==> config.mk <==
export PLATFORM = asap7
export DESIGN_NAME = tpg_multi_flat
export DESIGN_NICKNAME = d
export VERILOG_FILES = /design/src/rtl/tpg_multi_if.sv /design/src/rtl/tpg_multi.sv /design/src/flat_wrapper.sv
export SDC_FILE = /design/constraint.sdc
export NUM_CORES = 1
export LEC_CHECK = 0
export BUFFER_PORTS_ARGS = -buffer_cell BUFx2_ASAP7_75t_R
export CAP_MARGIN = 10
export CORE_ASPECT_RATIO = 1.1
export CORE_UTILIZATION = 45
export CORNER = WC
export DETAILED_ROUTE_END_ITERATION = 8
export GPL_TIMING_DRIVEN = 0
export PLACE_DENSITY = 0.74
export SYNTH_ARGS = -nofsm -noshare
export SYNTH_HDL_FRONTEND = slang
export SYNTH_SLANG_ARGS = --single-unit
export TNS_END_PERCENT = 100
==> constraint.sdc <==
# times in ps, capacitances in fF
create_clock -name clk -period 740 [get_ports clk]
set_clock_uncertainty 15 [all_clocks]
set_input_delay 148 -clock clk [delete_from_list [all_inputs] [get_ports clk]]
set_output_delay 148 -clock clk [all_outputs]
set_load 0.5 [all_outputs]
==> src/rtl/tpg_multi_if.sv <==
// Handshake/bus bundle for the multi-mode test pattern generator.
// The master drives run requests and stall, the slave (generator) drives patterns and status.
interface tpg_multi_if #(
    parameter int BITS = 8
);
    logic            start;
    logic [1:0]      mode;
    logic [BITS-1:0] seed;
    logic [BITS-1:0] num_patterns;
    logic            hold;
    logic [BITS-1:0] TEST_PATTERN;
    logic            VALID;
    logic            BUSY;
    logic            END;

    modport master (
        output start, mode, seed, num_patterns, hold,
        input  TEST_PATTERN, VALID, BUSY, END
    );

    modport slave (
        input  start, mode, seed, num_patterns, hold,
        output TEST_PATTERN, VALID, BUSY, END
    );
endinterface

==> src/rtl/tpg_multi.sv <==
// Multi-mode LBIST pattern generator: counter, Fibonacci LFSR or walking-one runs
// of programmable length, with stall via hold and a sticky completion flag.
module tpg_multi #(
    parameter int              BITS = 8,
    parameter logic [BITS-1:0] TAPS = 8'hB8
) (
    input logic        clk,
    input logic        rst,
    tpg_multi_if.slave bus
);
    typedef enum logic [1:0] {IDLE, RUN, DONE} state_t;
    typedef enum logic [1:0] {M_CNT, M_LFSR, M_WALK} mode_t;

    localparam logic [BITS:0] PERIOD_CNT  = {1'b1, {BITS{1'b0}}};
    localparam logic [BITS:0] PERIOD_LFSR = {1'b0, {BITS{1'b1}}};
    localparam logic [BITS:0] PERIOD_WALK = (BITS+1)'(BITS);
    localparam logic [BITS:0] ONE         = (BITS+1)'(1);

    state_t          state;
    mode_t           run_mode;
    logic [BITS-1:0] pattern;
    logic [BITS:0]   count;
    logic [BITS:0]   target;
    logic            busy;
    logic            end_flag;

    function automatic mode_t decode_mode(input logic [1:0] m);
        case (m)
            2'b01:   return M_LFSR;
            2'b10:   return M_WALK;
            default: return M_CNT;
        endcase
    endfunction

    function automatic logic [BITS-1:0] first_pattern(input mode_t m, input logic [BITS-1:0] s);
        case (m)
            // An all-zero LFSR state never leaves zero, so substitute 1.
            M_LFSR:  return (s == '0) ? BITS'(1) : s;
            M_WALK:  return BITS'(1);
            default: return s;
        endcase
    endfunction

    function automatic logic [BITS:0] full_period(input mode_t m);
        case (m)
            M_LFSR:  return PERIOD_LFSR;
            M_WALK:  return PERIOD_WALK;
            default: return PERIOD_CNT;
        endcase
    endfunction

    function automatic logic [BITS-1:0] next_pattern(input mode_t m, input logic [BITS-1:0] p);
        case (m)
            M_LFSR:  return {p[BITS-2:0], ^(p & TAPS)};
            M_WALK:  return {p[BITS-2:0], p[BITS-1]};
            default: return p + BITS'(1);
        endcase
    endfunction

    // NOTE: reset is tested first inside the clocked block, so it is synchronous and overrides start/hold.
    always_ff @(posedge clk) begin
        if (rst) begin
            state    <= IDLE;
            run_mode <= M_CNT;
            pattern  <= '0;
            count    <= '0;
            target   <= '0;
            busy     <= 1'b0;
            end_flag <= 1'b0;
        end else begin
            // NOTE: non-blocking assignments so every register sees pre-edge values of the others.
            case (state)
                IDLE, DONE: begin
                    if (bus.start) begin
                        state    <= RUN;
                        run_mode <= decode_mode(bus.mode);
                        pattern  <= first_pattern(decode_mode(bus.mode), bus.seed);
                        target   <= (bus.num_patterns == '0) ? full_period(decode_mode(bus.mode))
                                                             : {1'b0, bus.num_patterns};
                        count    <= '0;
                        busy     <= 1'b1;
                        end_flag <= 1'b0;
                    end
                end
                RUN: begin
                    if (!bus.hold) begin
                        count <= count + ONE;
                        if (count == target - ONE) begin
                            state    <= DONE;
                            busy     <= 1'b0;
                            end_flag <= 1'b1;
                        end else begin
                            pattern <= next_pattern(run_mode, pattern);
                        end
                    end
                end
                default: state <= IDLE;
            endcase
        end
    end

    assign bus.TEST_PATTERN = pattern;
    assign bus.BUSY         = busy;
    assign bus.END          = end_flag;
    assign bus.VALID        = busy & ~bus.hold;
endmodule

==> src/flat_wrapper.sv <==
// flat-port wrapper written by rule: the top's interface ports become plain ports
module tpg_multi_flat 
#(
    parameter int              BITS = 8,
    parameter logic [BITS-1:0] TAPS = 8'hB8
)
  (clk, rst, bus_start, bus_mode, bus_seed, bus_num_patterns, bus_hold, bus_TEST_PATTERN, bus_VALID, bus_BUSY, bus_END);
  tpg_multi_if #(.BITS(BITS)) bus_i ();
  input logic clk;
  input logic rst;
  input wire logic [$bits(bus_i.start)-1:0] bus_start;
  input wire logic [$bits(bus_i.mode)-1:0] bus_mode;
  input wire logic [$bits(bus_i.seed)-1:0] bus_seed;
  input wire logic [$bits(bus_i.num_patterns)-1:0] bus_num_patterns;
  input wire logic [$bits(bus_i.hold)-1:0] bus_hold;
  output wire logic [$bits(bus_i.TEST_PATTERN)-1:0] bus_TEST_PATTERN;
  output wire logic [$bits(bus_i.VALID)-1:0] bus_VALID;
  output wire logic [$bits(bus_i.BUSY)-1:0] bus_BUSY;
  output wire logic [$bits(bus_i.END)-1:0] bus_END;
  assign bus_i.start = bus_start;
  assign bus_i.mode = bus_mode;
  assign bus_i.seed = bus_seed;
  assign bus_i.num_patterns = bus_num_patterns;
  assign bus_i.hold = bus_hold;
  assign bus_TEST_PATTERN = bus_i.TEST_PATTERN;
  assign bus_VALID = bus_i.VALID;
  assign bus_BUSY = bus_i.BUSY;
  assign bus_END = bus_i.END;
  tpg_multi #(.BITS(BITS), .TAPS(TAPS)) u_core (.clk(clk), .rst(rst), .bus(bus_i));
endmodule
==> results of run 1 <==
-- through the flow --
step / worst slack (ps) / power, mW / util / hold slack, ps / cell area (µm²)
after floorplan: 203 / 0.0790 / - / 80.6 / 31.4
after global placement: 160 / 0.0858 / 0.519 / 85.7 / 35.6
after detailed placement: 156 / 0.0861 / 0.519 / 86.8 / 35.6
after CTS: 168 / 0.118 / 0.533 / 86.8 / 36.6
after global routing: 155 / 0.121 / 0.533 / 90.3 / 36.6
final: 166 / 0.117 / 0.533 / 86.5 / 36.6
-- state kept, by name, indices dropped and copies added (netlist names) --
name and flops:
u_core.target 9, u_core.state 2, u_core.run_mode 2, u_core.bus.END 1
u_core.count 9, u_core.bus.BUSY 1, u_core.bus.TEST_PATTERN 8
-- routing by layer --
layer | vias to the layer above | part of all wire
M7 | - | 0
M5 | 0 | 0.036
M1 | 959 | -
M6 | 0 | 0
M2 | 1229 | 0.39
M3 | 94 | 0.52
M4 | 27 | 0.056
-- logic make-up (layout without fill, tap and decap cells) --
logic type | after synthesis | in the layout | share of synthesized area
adder cells (fa/ha/maj) | 1 | 1 | 0.00417
XOR/XNOR | 18 | 18 | 0.0923
flip-flops | 32 | 32 | 0.297
AND/OR/NAND/NOR | 75 | 75 | 0.231
buffers and inverters | 53 | 92 | 0.0890
AO/OA/AOI/OAI | 75 | 75 | 0.287
-- Yosys cell counts (2+ instances only) --
cell type	instances
INVx1	42
DFFHQNx1	32
AO21x1	22
AND3x1	17
XNOR2x2	14
OA21x2	13
NAND2x1	12
OR3x1	12
AND2x2	8
AO221x1	8
AOI21x1	8
BUFx2	8
NOR2x1	8
AOI221x1	7
OAI21x1	5
OA211x2	4
OR2x2	4
OR4x1	4
AO32x1	3
OR5x1	3
XOR2x2	3
AOI211x1	2
BUFx6f	2
-- power groups by stage --
stage / sequential (mW) / combinational, mW / clock, mW
4_1_cts: 0.0482 / 0.0362 / 0.0331
6_report: 0.0483 / 0.0362 / 0.0329
3_5_place_dp: 0.0499 / 0.0361 / 0
3_3_place_gp: 0.0499 / 0.0359 / 0
2_1_floorplan: 0.0492 / 0.0298 / 0
5_1_grt: 0.0486 / 0.0380 / 0.0344
-- critical path, stage by stage (launching register included) --
cell and delay (ps):
DFFHQNx1 116, AND5x2 78, AND3x4 49, XNOR2x2 53, AND2x2 30, OR5x1 74
BUFx6f 39, AO21x1 37, BUFx6f 33, AOI221x1 25
-- layout make-up --
| cell class | instances | area, µm² |
|---|---|---|
| Buffer | 11 | 0.962 |
| Clock buffer | 8 | 0.991 |
| Fill cell | 383 | 32.0 |
| Inverter | 42 | 1.84 |
| Multi-Input combinational cell | 169 | 19.3 |
| Sequential cell | 32 | 9.33 |
| Tap cell | 64 | 1.87 |
| Timing Repair Buffer | 31 | 2.26 |
-- path summary, 6_finish.rpt --
check / depth (start not counted) / endpoint / slack, ps
worst max-delay path: 9 / u_core.bus.TEST_PATTERN[2] / 166
worst min-delay path: 2 / u_core.bus.END / 86
worst max register to register: 9 / u_core.bus.TEST_PATTERN[2] / 166
worst min register to register: 2 / u_core.bus.END / 86
==> out/results.txt, run 1 <==
Wire length on M2: 230 µm
Fin Setup TNS: 0 ps
Hold Path Class: flop to flop
CTS Buffer Depth: 2
Most common cell after layout, fill and taps aside: BUFx2
Internal power: 82.8 µW
Worst-path fanout max: 8
Ratio of cells with drive above 1 in the final layout: 0.352
Max-slew violations: 0
Post-synth cell types: 36
TritonCTS clock tree: built
Crit. End Element: flop
Fin nets: 314
Fin. Hold Viols: 0
Final period util: 0.775
Crit path DAT: 613 ps
Share of async-settable or async-resettable flops after synthesis: 0
Synth area leader: DFFHQNx1
Row cnt: 32
Detailed Place HPWL: 469 µm
Switching power: 34.2 µW
Placed Cells: 349
M3 WL: 303 µm
Initial Util: 0.459
Unrepaired setup endpoints after global routing: no
Post-CTS setup buffers: 0
Dominant cells by area after synthesis: DFFHQNx1 30%, XNOR2x2 7.1%, AO21x1 6.1%, INVx1 5.8%, AND3x1 4.7%
Largest net degree at the start of global routing: 11
First-pass GRT wire length: 961 µm
Final RePlAce weighted congestion: 0.533
Die area: 107 µm²
M2 Use GR: 0.143
Critical Path Source: u_core.target[1]
N_diodes: 0
#FFs+latches synth: 32
Seq pwr share: 0.411
Slew @ Worst Pin: 105 ps
Vias/cell: 6.47
Total wire length: 588 µm
Post-CTS sizing: 0
Data required time of the worst path: 779 ps
Syn_nets: 276
Final Non-Filler Cells: 357
Mapped Avg Cell Area: 0.124 µm²
Commonest non-fill, non-tap cells in the layout: 45 x BUFx2, 42 x INVx1, 32 x DFFHQNx1, 22 x AO21x1, 17 x AND3x1
Clock Tree Root: BUFx2
Setup-failing EPs final: 0
Max_slew headroom: 0.672
Clock transition at path regs: 50 ps
GR Overflow Total: 0
Share of the synthesized area in the top cell type: 0.297
Top Usage Layer GRT: M3
GR M3 Demand/Resource: 0.154
Fmax: 1.74 GHz
Crit path time final: 574 ps
Startpoint Class: flop
Mapped Cells: 254
Comb pwr share: 0.308
Crit Path Class: flop to flop
Clk pwr share: 0.281
Max-Cap Viols: 0
Antenna-violating nets left: 0
Tot GR Track Use: 0.0705
Post-synth top flop: DFFHQNx1
LEAKAGE: 411 nW
Clk Latency, worst-skew pair: 76 ps
Vias in the first global route: 2,225
Drt initial violations: 44
M4 Use GR: 0.0195
Reg-to-reg startpoint: u_core.target[1]
Sequential share of the synthesized area: 0.297
Port-buffer cells: 31
# DRC: 0
Mapped Area: 31.4 µm²
# IOs: 33
Area growth, synth to finish: 16.3%
Outcome: complete, no violations
PD cells: 3210 mW/mm²
Clock H-tree levels: 2
Min-Delay Startpoint: u_core.bus.END
Warnings from Yosys: 1
Core area: 68.6 µm²
Via Count: 2,309
DR WL M4: 33 µm
Worst IR Drop VDD: 0.739 mV
Die width: 9.97 µm
CTS sink count: 32
Die Y: 10.8 µm
Routed WL per cell: 1.65 µm
Num CTS Buffers: 5
# hold bufs at CTS: 0
DR pass1 iterations: 3
Switch share: 0.291
Power figures use the tool's default switching activity.
==> run 2: changes to the inputs <==
- clock period: 740 -> 570 ps (I/O delays scaled with it)
==> run 2 against run 1 <==
Against the previous run: first-iteration DRC count grew 30%; die area unchanged; via count up 2.6%; global-route usage about the same; setup slack got worse by 150 ps; non-clock buffer count up 9; worst hold slack worse by 30 ps; cell count up 2.5%; critical path type unchanged; critical endpoint unchanged; largest cell class unchanged; highest routed layer unchanged.
==> out/results.txt, run 2 (synthesized netlist as in run 1, its figures left out) <==
First-pass GRT wire length: 963 µm (+0.21%)
Drt initial violations: 57 (+30%)
Num CTS Buffers: 5 (unchanged)
Core area: 68.6 µm² (unchanged)
Die area: 107 µm² (unchanged)
Total power draw: 153 µW (+31%)
Unrepaired setup endpoints after global routing: yes
# IOs: 33 (unchanged)
Crit Path Class: flop to flop
TritonCTS clock tree: built
Row cnt: 32 (unchanged)
Hold Path Class: primary input to flop
Area growth, synth to finish: 18.5%
Area of the multi-input gates: 19.3 µm² (unchanged)
Hold Slack: 56.7 ps (-29.8 ps)
Total wire length: 597 µm (+1.5%)
Routed WL per cell: 1.63 µm (-0.97%)
Via Count: 2,368 (+2.6%)
Clk Latency, worst-skew pair: 76 ps (about the same)
Final period util: 0.980 (+0.205)
Critical Path Source: u_core.target[2]
Setup-failing EPs final: 0 (unchanged)
GR Overflow Total: 0 (unchanged)
Clock H-tree levels: 2 (unchanged)
Slew @ Worst Pin: 106 ps (+1.16 ps)
Vias/cell: 6.47 (about the same)
Data required time of the worst path: 609 ps (-170 ps)
Commonest non-fill, non-tap cells in the layout: 51 x BUFx2, 42 x INVx1, 32 x DFFHQNx1, 22 x AO21x1, 17 x AND3x1
FF-to-FF setup slack: 11 ps (-155 ps)
Startpoint Class: flop
Die width: 9.97 µm (unchanged)
Clock Tree Root: BUFx2
Ratio of cells with drive above 1 in the final layout: 0.371 (+0.0193)
N_diodes: 0 (unchanged)
Crit. End Element: flop
DP Worst Slack: 8.87 ps (-147 ps)
Detailed Place HPWL: 469 µm (unchanged)
Die Y: 10.8 µm (unchanged)
Vias in the first global route: 2,234 (+0.40%)
Reg area: 9.33 µm² (unchanged)
Max_slew headroom: 0.668 (-0.00364)
# hold bufs at CTS: 0 (unchanged)
Post-CTS sizing: 0 (unchanged)
Clock transition at path regs: 51 ps (about the same)
CTS Buffer Depth: 2 (unchanged)
Crit path time final: 559 ps (-15.0 ps)
Initial Util: 0.459 (unchanged)
LEAKAGE: 423 nW (+3.1%)
Reg-to-reg startpoint: u_core.target[2]
PD cells: 4120 mW/mm² (+28%)
Max-Cap Viols: 0 (unchanged)
Hold Crit Endpoint: u_core.bus.TEST_PATTERN[7]
Crit path DAT: 598 ps (-15 ps)
DR pass1 iterations: 3 (unchanged)
PnR worst setup slack: 11.3 ps (-155 ps)
Most common cell after layout, fill and taps aside: BUFx2
Final RePlAce weighted congestion: 0.533 (unchanged)
Total of fill cells in the finished design: 382 (-0.26%)
Fin. Hold Viols: 0 (unchanged)
Min-Delay Startpoint: bus_seed[7]
Antenna-violating nets left: 0 (unchanged)
CTS sink count: 32 (unchanged)
Worst-path fanout max: 8 (unchanged)
Hold Path Depth: 3 (+1)
Fin nets: 323 (+2.9%)
Outcome: complete, no violations
Tot GR Track Use: 0.0707 (+0.000203)
Max-slew violations: 0 (unchanged)
Worst R2R End: u_core.bus.TEST_PATTERN[2]
Fmax: 1.79 GHz (+2.7%)
Worst IR Drop VDD: 0.959 mV (+30%)
FF-to-FF path depth: 10 (+1)
# DRC: 0 (unchanged)
Port-buffer cells: 31 (unchanged)
Largest net degree at the start of global routing: 11 (unchanged)
run 2: routing by layer:
layer | GRT usage | wire length (µm) | up-vias
M2 | 0.143 | 229 | 1258
M5 | 0.0242 | 21 | 0
M7 | 0 | 0 | -
M1 | - | - | 976
M4 | 0.0195 | 39 | 27
M6 | 0 | 0 | 0
M3 | 0.154 | 306 | 107
run 2: how the worst max path moves through the flow:
stage	endpoint	slack [ps]
CTS	u_core.bus.TEST_PATTERN[2]	2
floorplan	u_core.bus.TEST_PATTERN[2]	33
global route	u_core.bus.TEST_PATTERN[3]	-1
detailed placement	u_core.bus.TEST_PATTERN[3]	9
global placement	u_core.bus.TEST_PATTERN[2]	10
finish	u_core.bus.TEST_PATTERN[2]	11
run 2: per-stage QoR:
stage          cell area [µm²]  TNS, ps  instances   util
2_1_floorplan             31.4        0        254      -
3_3_place_gp              35.6        0        349  0.519
3_5_place_dp              35.6        0        349  0.519
4_1_cts                   36.8        0        360  0.537
5_1_grt                   37.3    -3.68        366  0.543
6_report                  37.3        0        366  0.543
run 2: cell type report:
class	count	area share
well taps	64	0.0501
inverters	42	0.0493
plain buffers	11	0.0258
repair buffers	40	0.0794
clock buffers	8	0.0266
multi-input cells	169	0.518
flip-flops and latches	32	0.250
run 2: power by group:
group	internal (mW)	switching [mW]
logic	0.0266	0.0216
registers	0.0574	0.00491
clock network	0.0245	0.0181
total	0.108	0.0445
run 2: timing repair:
item,in CTS,in global routing
endpoints found under the setup margin,6,6
hold endpoints to repair,0,0
pin swaps,0,1
setup buffers,3,6
run 2: worst max-delay path, cell delays in order (launching register included):
cell and delay (ps):
DFFHQNx1 105, BUFx3 38, AND4x1 52, INVx1 22
AO32x1 49, OR4x1 52, OR5x1 70, BUFx6f 37
AO21x1 36, BUFx6f 33, AOI221x1 25
==> run 3: changes to the inputs <==
- CORE_UTILIZATION: 45 -> 30
- PLACE_DENSITY: 0.74 -> 0.57
==> run 3 against run 2 <==
Against the previous run: register-to-register slack better by 9 ps; combinational power is 1% higher; critical path depth is 1 lower; sequential share of layout area decreased by 0.098 points; die area increased by 40%; design area is 0.39% higher; flip-flop and latch count unchanged; clock power decreased by 23%; critical path type unchanged; largest power group unchanged.
==> out/results.txt, run 3 (synthesized netlist as in run 1, its figures left out) <==
GR Overflow Total: 0 (unchanged)
Vias/cell: 6.31 (-2.5%)
Crit path time final: 549 ps (-9.47 ps)
N_diodes: 0 (unchanged)
Total wire length: 642 µm (+7.5%)
Row cnt: 39 (+22%)
Crit. End Element: flop
Hold Path Class: primary input to flop
Core area: 102 µm² (+49%)
Routed WL per cell: 1.69 µm (+3.8%)
Data required time of the worst path: 608 ps (about the same)
Final core utilization: 0.366 (-0.178)
Die Y: 12.7 µm (+18%)
Clk pwr share: 0.229 (-0.049)
Crit path DAT: 587 ps (-10 ps)
Worst-path fanout max: 8 (unchanged)
Tot GR Track Use: 0.0550 (-0.0157)
Ratio of cells with drive above 1 in the final layout: 0.369 (-0.00209)
Seq pwr share: 0.432 (+0.025)
CTS sink count: 32 (unchanged)
Internal power: 98.8 µW (-8.9%)
Num CTS Buffers: 5 (unchanged)
Detailed Place HPWL: 505 µm (+7.6%)
PnR worst setup slack: 20.8 ps (+9.47 ps)
Clock transition at path regs: 50 ps (about the same)
First-pass GRT wire length: 1060 µm (+10%)
Largest net degree at the start of global routing: 11 (unchanged)
Worst IR Drop VDD: 0.898 mV (-6.3%)
Max-slew violations: 0 (unchanged)
Final period util: 0.964 (-0.0166)
Comb pwr share: 0.339 (+0.023)
Drt initial violations: 45 (-21%)
Switch share: 0.312 (+0.0220)
Total of fill cells in the finished design: 531 (+39%)
Total power draw: 144 µW (-5.9%)
DP Worst Slack: 8.61 ps (-0.263 ps)
Unrepaired setup endpoints after global routing: no
Most common cell after layout, fill and taps aside: BUFx2
Max_slew headroom: 0.651 (-0.0174)
Setup-failing EPs final: 0 (unchanged)
Startpoint Class: flop
Clock H-tree levels: 2 (unchanged)
Antenna-violating nets left: 0 (unchanged)
Port-buffer cells: 31 (unchanged)
LEAKAGE: 418 nW (-1.2%)
CTS Buffer Depth: 2 (unchanged)
Fin. Hold Viols: 0 (unchanged)
Die area: 150 µm² (+40%)
Via Count: 2,392 (+1.0%)
Switching power: 45.1 µW (+1.2%)
Commonest non-fill, non-tap cells in the layout: 48 x BUFx2, 42 x INVx1, 32 x DFFHQNx1, 22 x AO21x1, 17 x AND3x1
Final RePlAce weighted congestion: 0.522 (-2.0%)
Area growth, synth to finish: 19.0%
Crit Path Class: flop to flop
Initial Util: 0.307 (-0.151)
Clk Latency, worst-skew pair: 79 ps (+3 ps)
Fin nets: 322 (-0.31%)
Clock Tree Root: BUFx2
PD cells: 3860 mW/mm² (-6.3%)
Max-Cap Viols: 0 (unchanged)
Fmax: 1.82 GHz (+1.7%)
TritonCTS clock tree: built
# IOs: 33 (unchanged)
Die width: 11.8 µm (+18%)
Fin Setup TNS: 0 ps (unchanged)
Vias in the first global route: 2,306 (+3.2%)
Slew @ Worst Pin: 112 ps (+5.57 ps)
DR pass1 iterations: 4 (+1)
# DRC: 0 (unchanged)
Outcome: complete, no violations
[run 3: cell types whose count changed in the layout (fill, tap and decap cells not counted)]
cell	before	now
BUFx2	51	48
BUFx10	0	1
BUFx24	1	0
BUFx3	4	5
BUFx4f	1	0
BUFx6f	2	3
INVx3	0	1
[run 3: path summary, 6_finish.rpt]
kind / depth (start not counted) / from / slack (ps) / end
setup / recovery: 9 / u_core.target[1] / 21 / u_core.bus.TEST_PATTERN[2]
hold / removal: 3 / bus_seed[3] / 59 / u_core.bus.TEST_PATTERN[3]
setup reg to reg: 9 / u_core.target[1] / 21 / u_core.bus.TEST_PATTERN[2]
hold reg to reg: 2 / u_core.bus.END / 86 / u_core.bus.END
[run 3: timing repair]
| item | CTS | global route |
|---|---|---|
| gates resized for setup | 0 | 1 |
| endpoints found under the setup margin | 6 | 6 |
| hold buffers | 0 | 0 |
| setup buffers | 4 | 4 |
[run 3: area by class of cell]
class	count	area (µm²)	share of cell area
Multi-Input combinational cell	169	19.3	0.516
Sequential cell	32	9.33	0.249
Timing Repair Buffer	39	2.97	0.0795
Tap cell	78	2.27	0.0608
Inverter	42	1.84	0.0491
Buffer	11	0.962	0.0257
Clock buffer	7	0.642	0.0171
Clock inverter	1	0.0729	0.00195
[run 3: metrics by stage]
stage	cells	cell area (µm²)	hold WS [ps]
finish	379	37.4	59.3
global placement	363	36.0	86.7
CTS	375	37.0	55.8
detailed placement	363	36.0	86.8
global route	379	37.4	54.1
floorplan	254	31.4	80.6
[run 3: power groups by stage]
stage	combinational (mW)	clock, mW	sequential (mW)
6_report	0.0489	0.0330	0.0624
2_1_floorplan	0.0386	0	0.0638
5_1_grt	0.0514	0.0353	0.0628
4_1_cts	0.0481	0.0337	0.0624
3_3_place_gp	0.0469	0	0.0649
3_5_place_dp	0.0470	0	0.0649
[run 3: per-layer routing]
metal	vias to the layer above	global-route usage	routed length (µm)
M4	24	0.0214	39
M1	974	-	-
M6	0	0	0
M3	88	0.116	334
M7	-	0	0
M5	0	0.0178	15
M2	1306	0.112	253
[run 3: critical path, cell delays in order, from the launching register on]
cell	delay [ps]
DFFHQNx1	104
AND5x2	73
AND3x4	49
XNOR2x2	53
AND2x2	30
OR5x1	71
BUFx6f	33
AO21x1	35
BUFx6f	33
AOI221x1	25
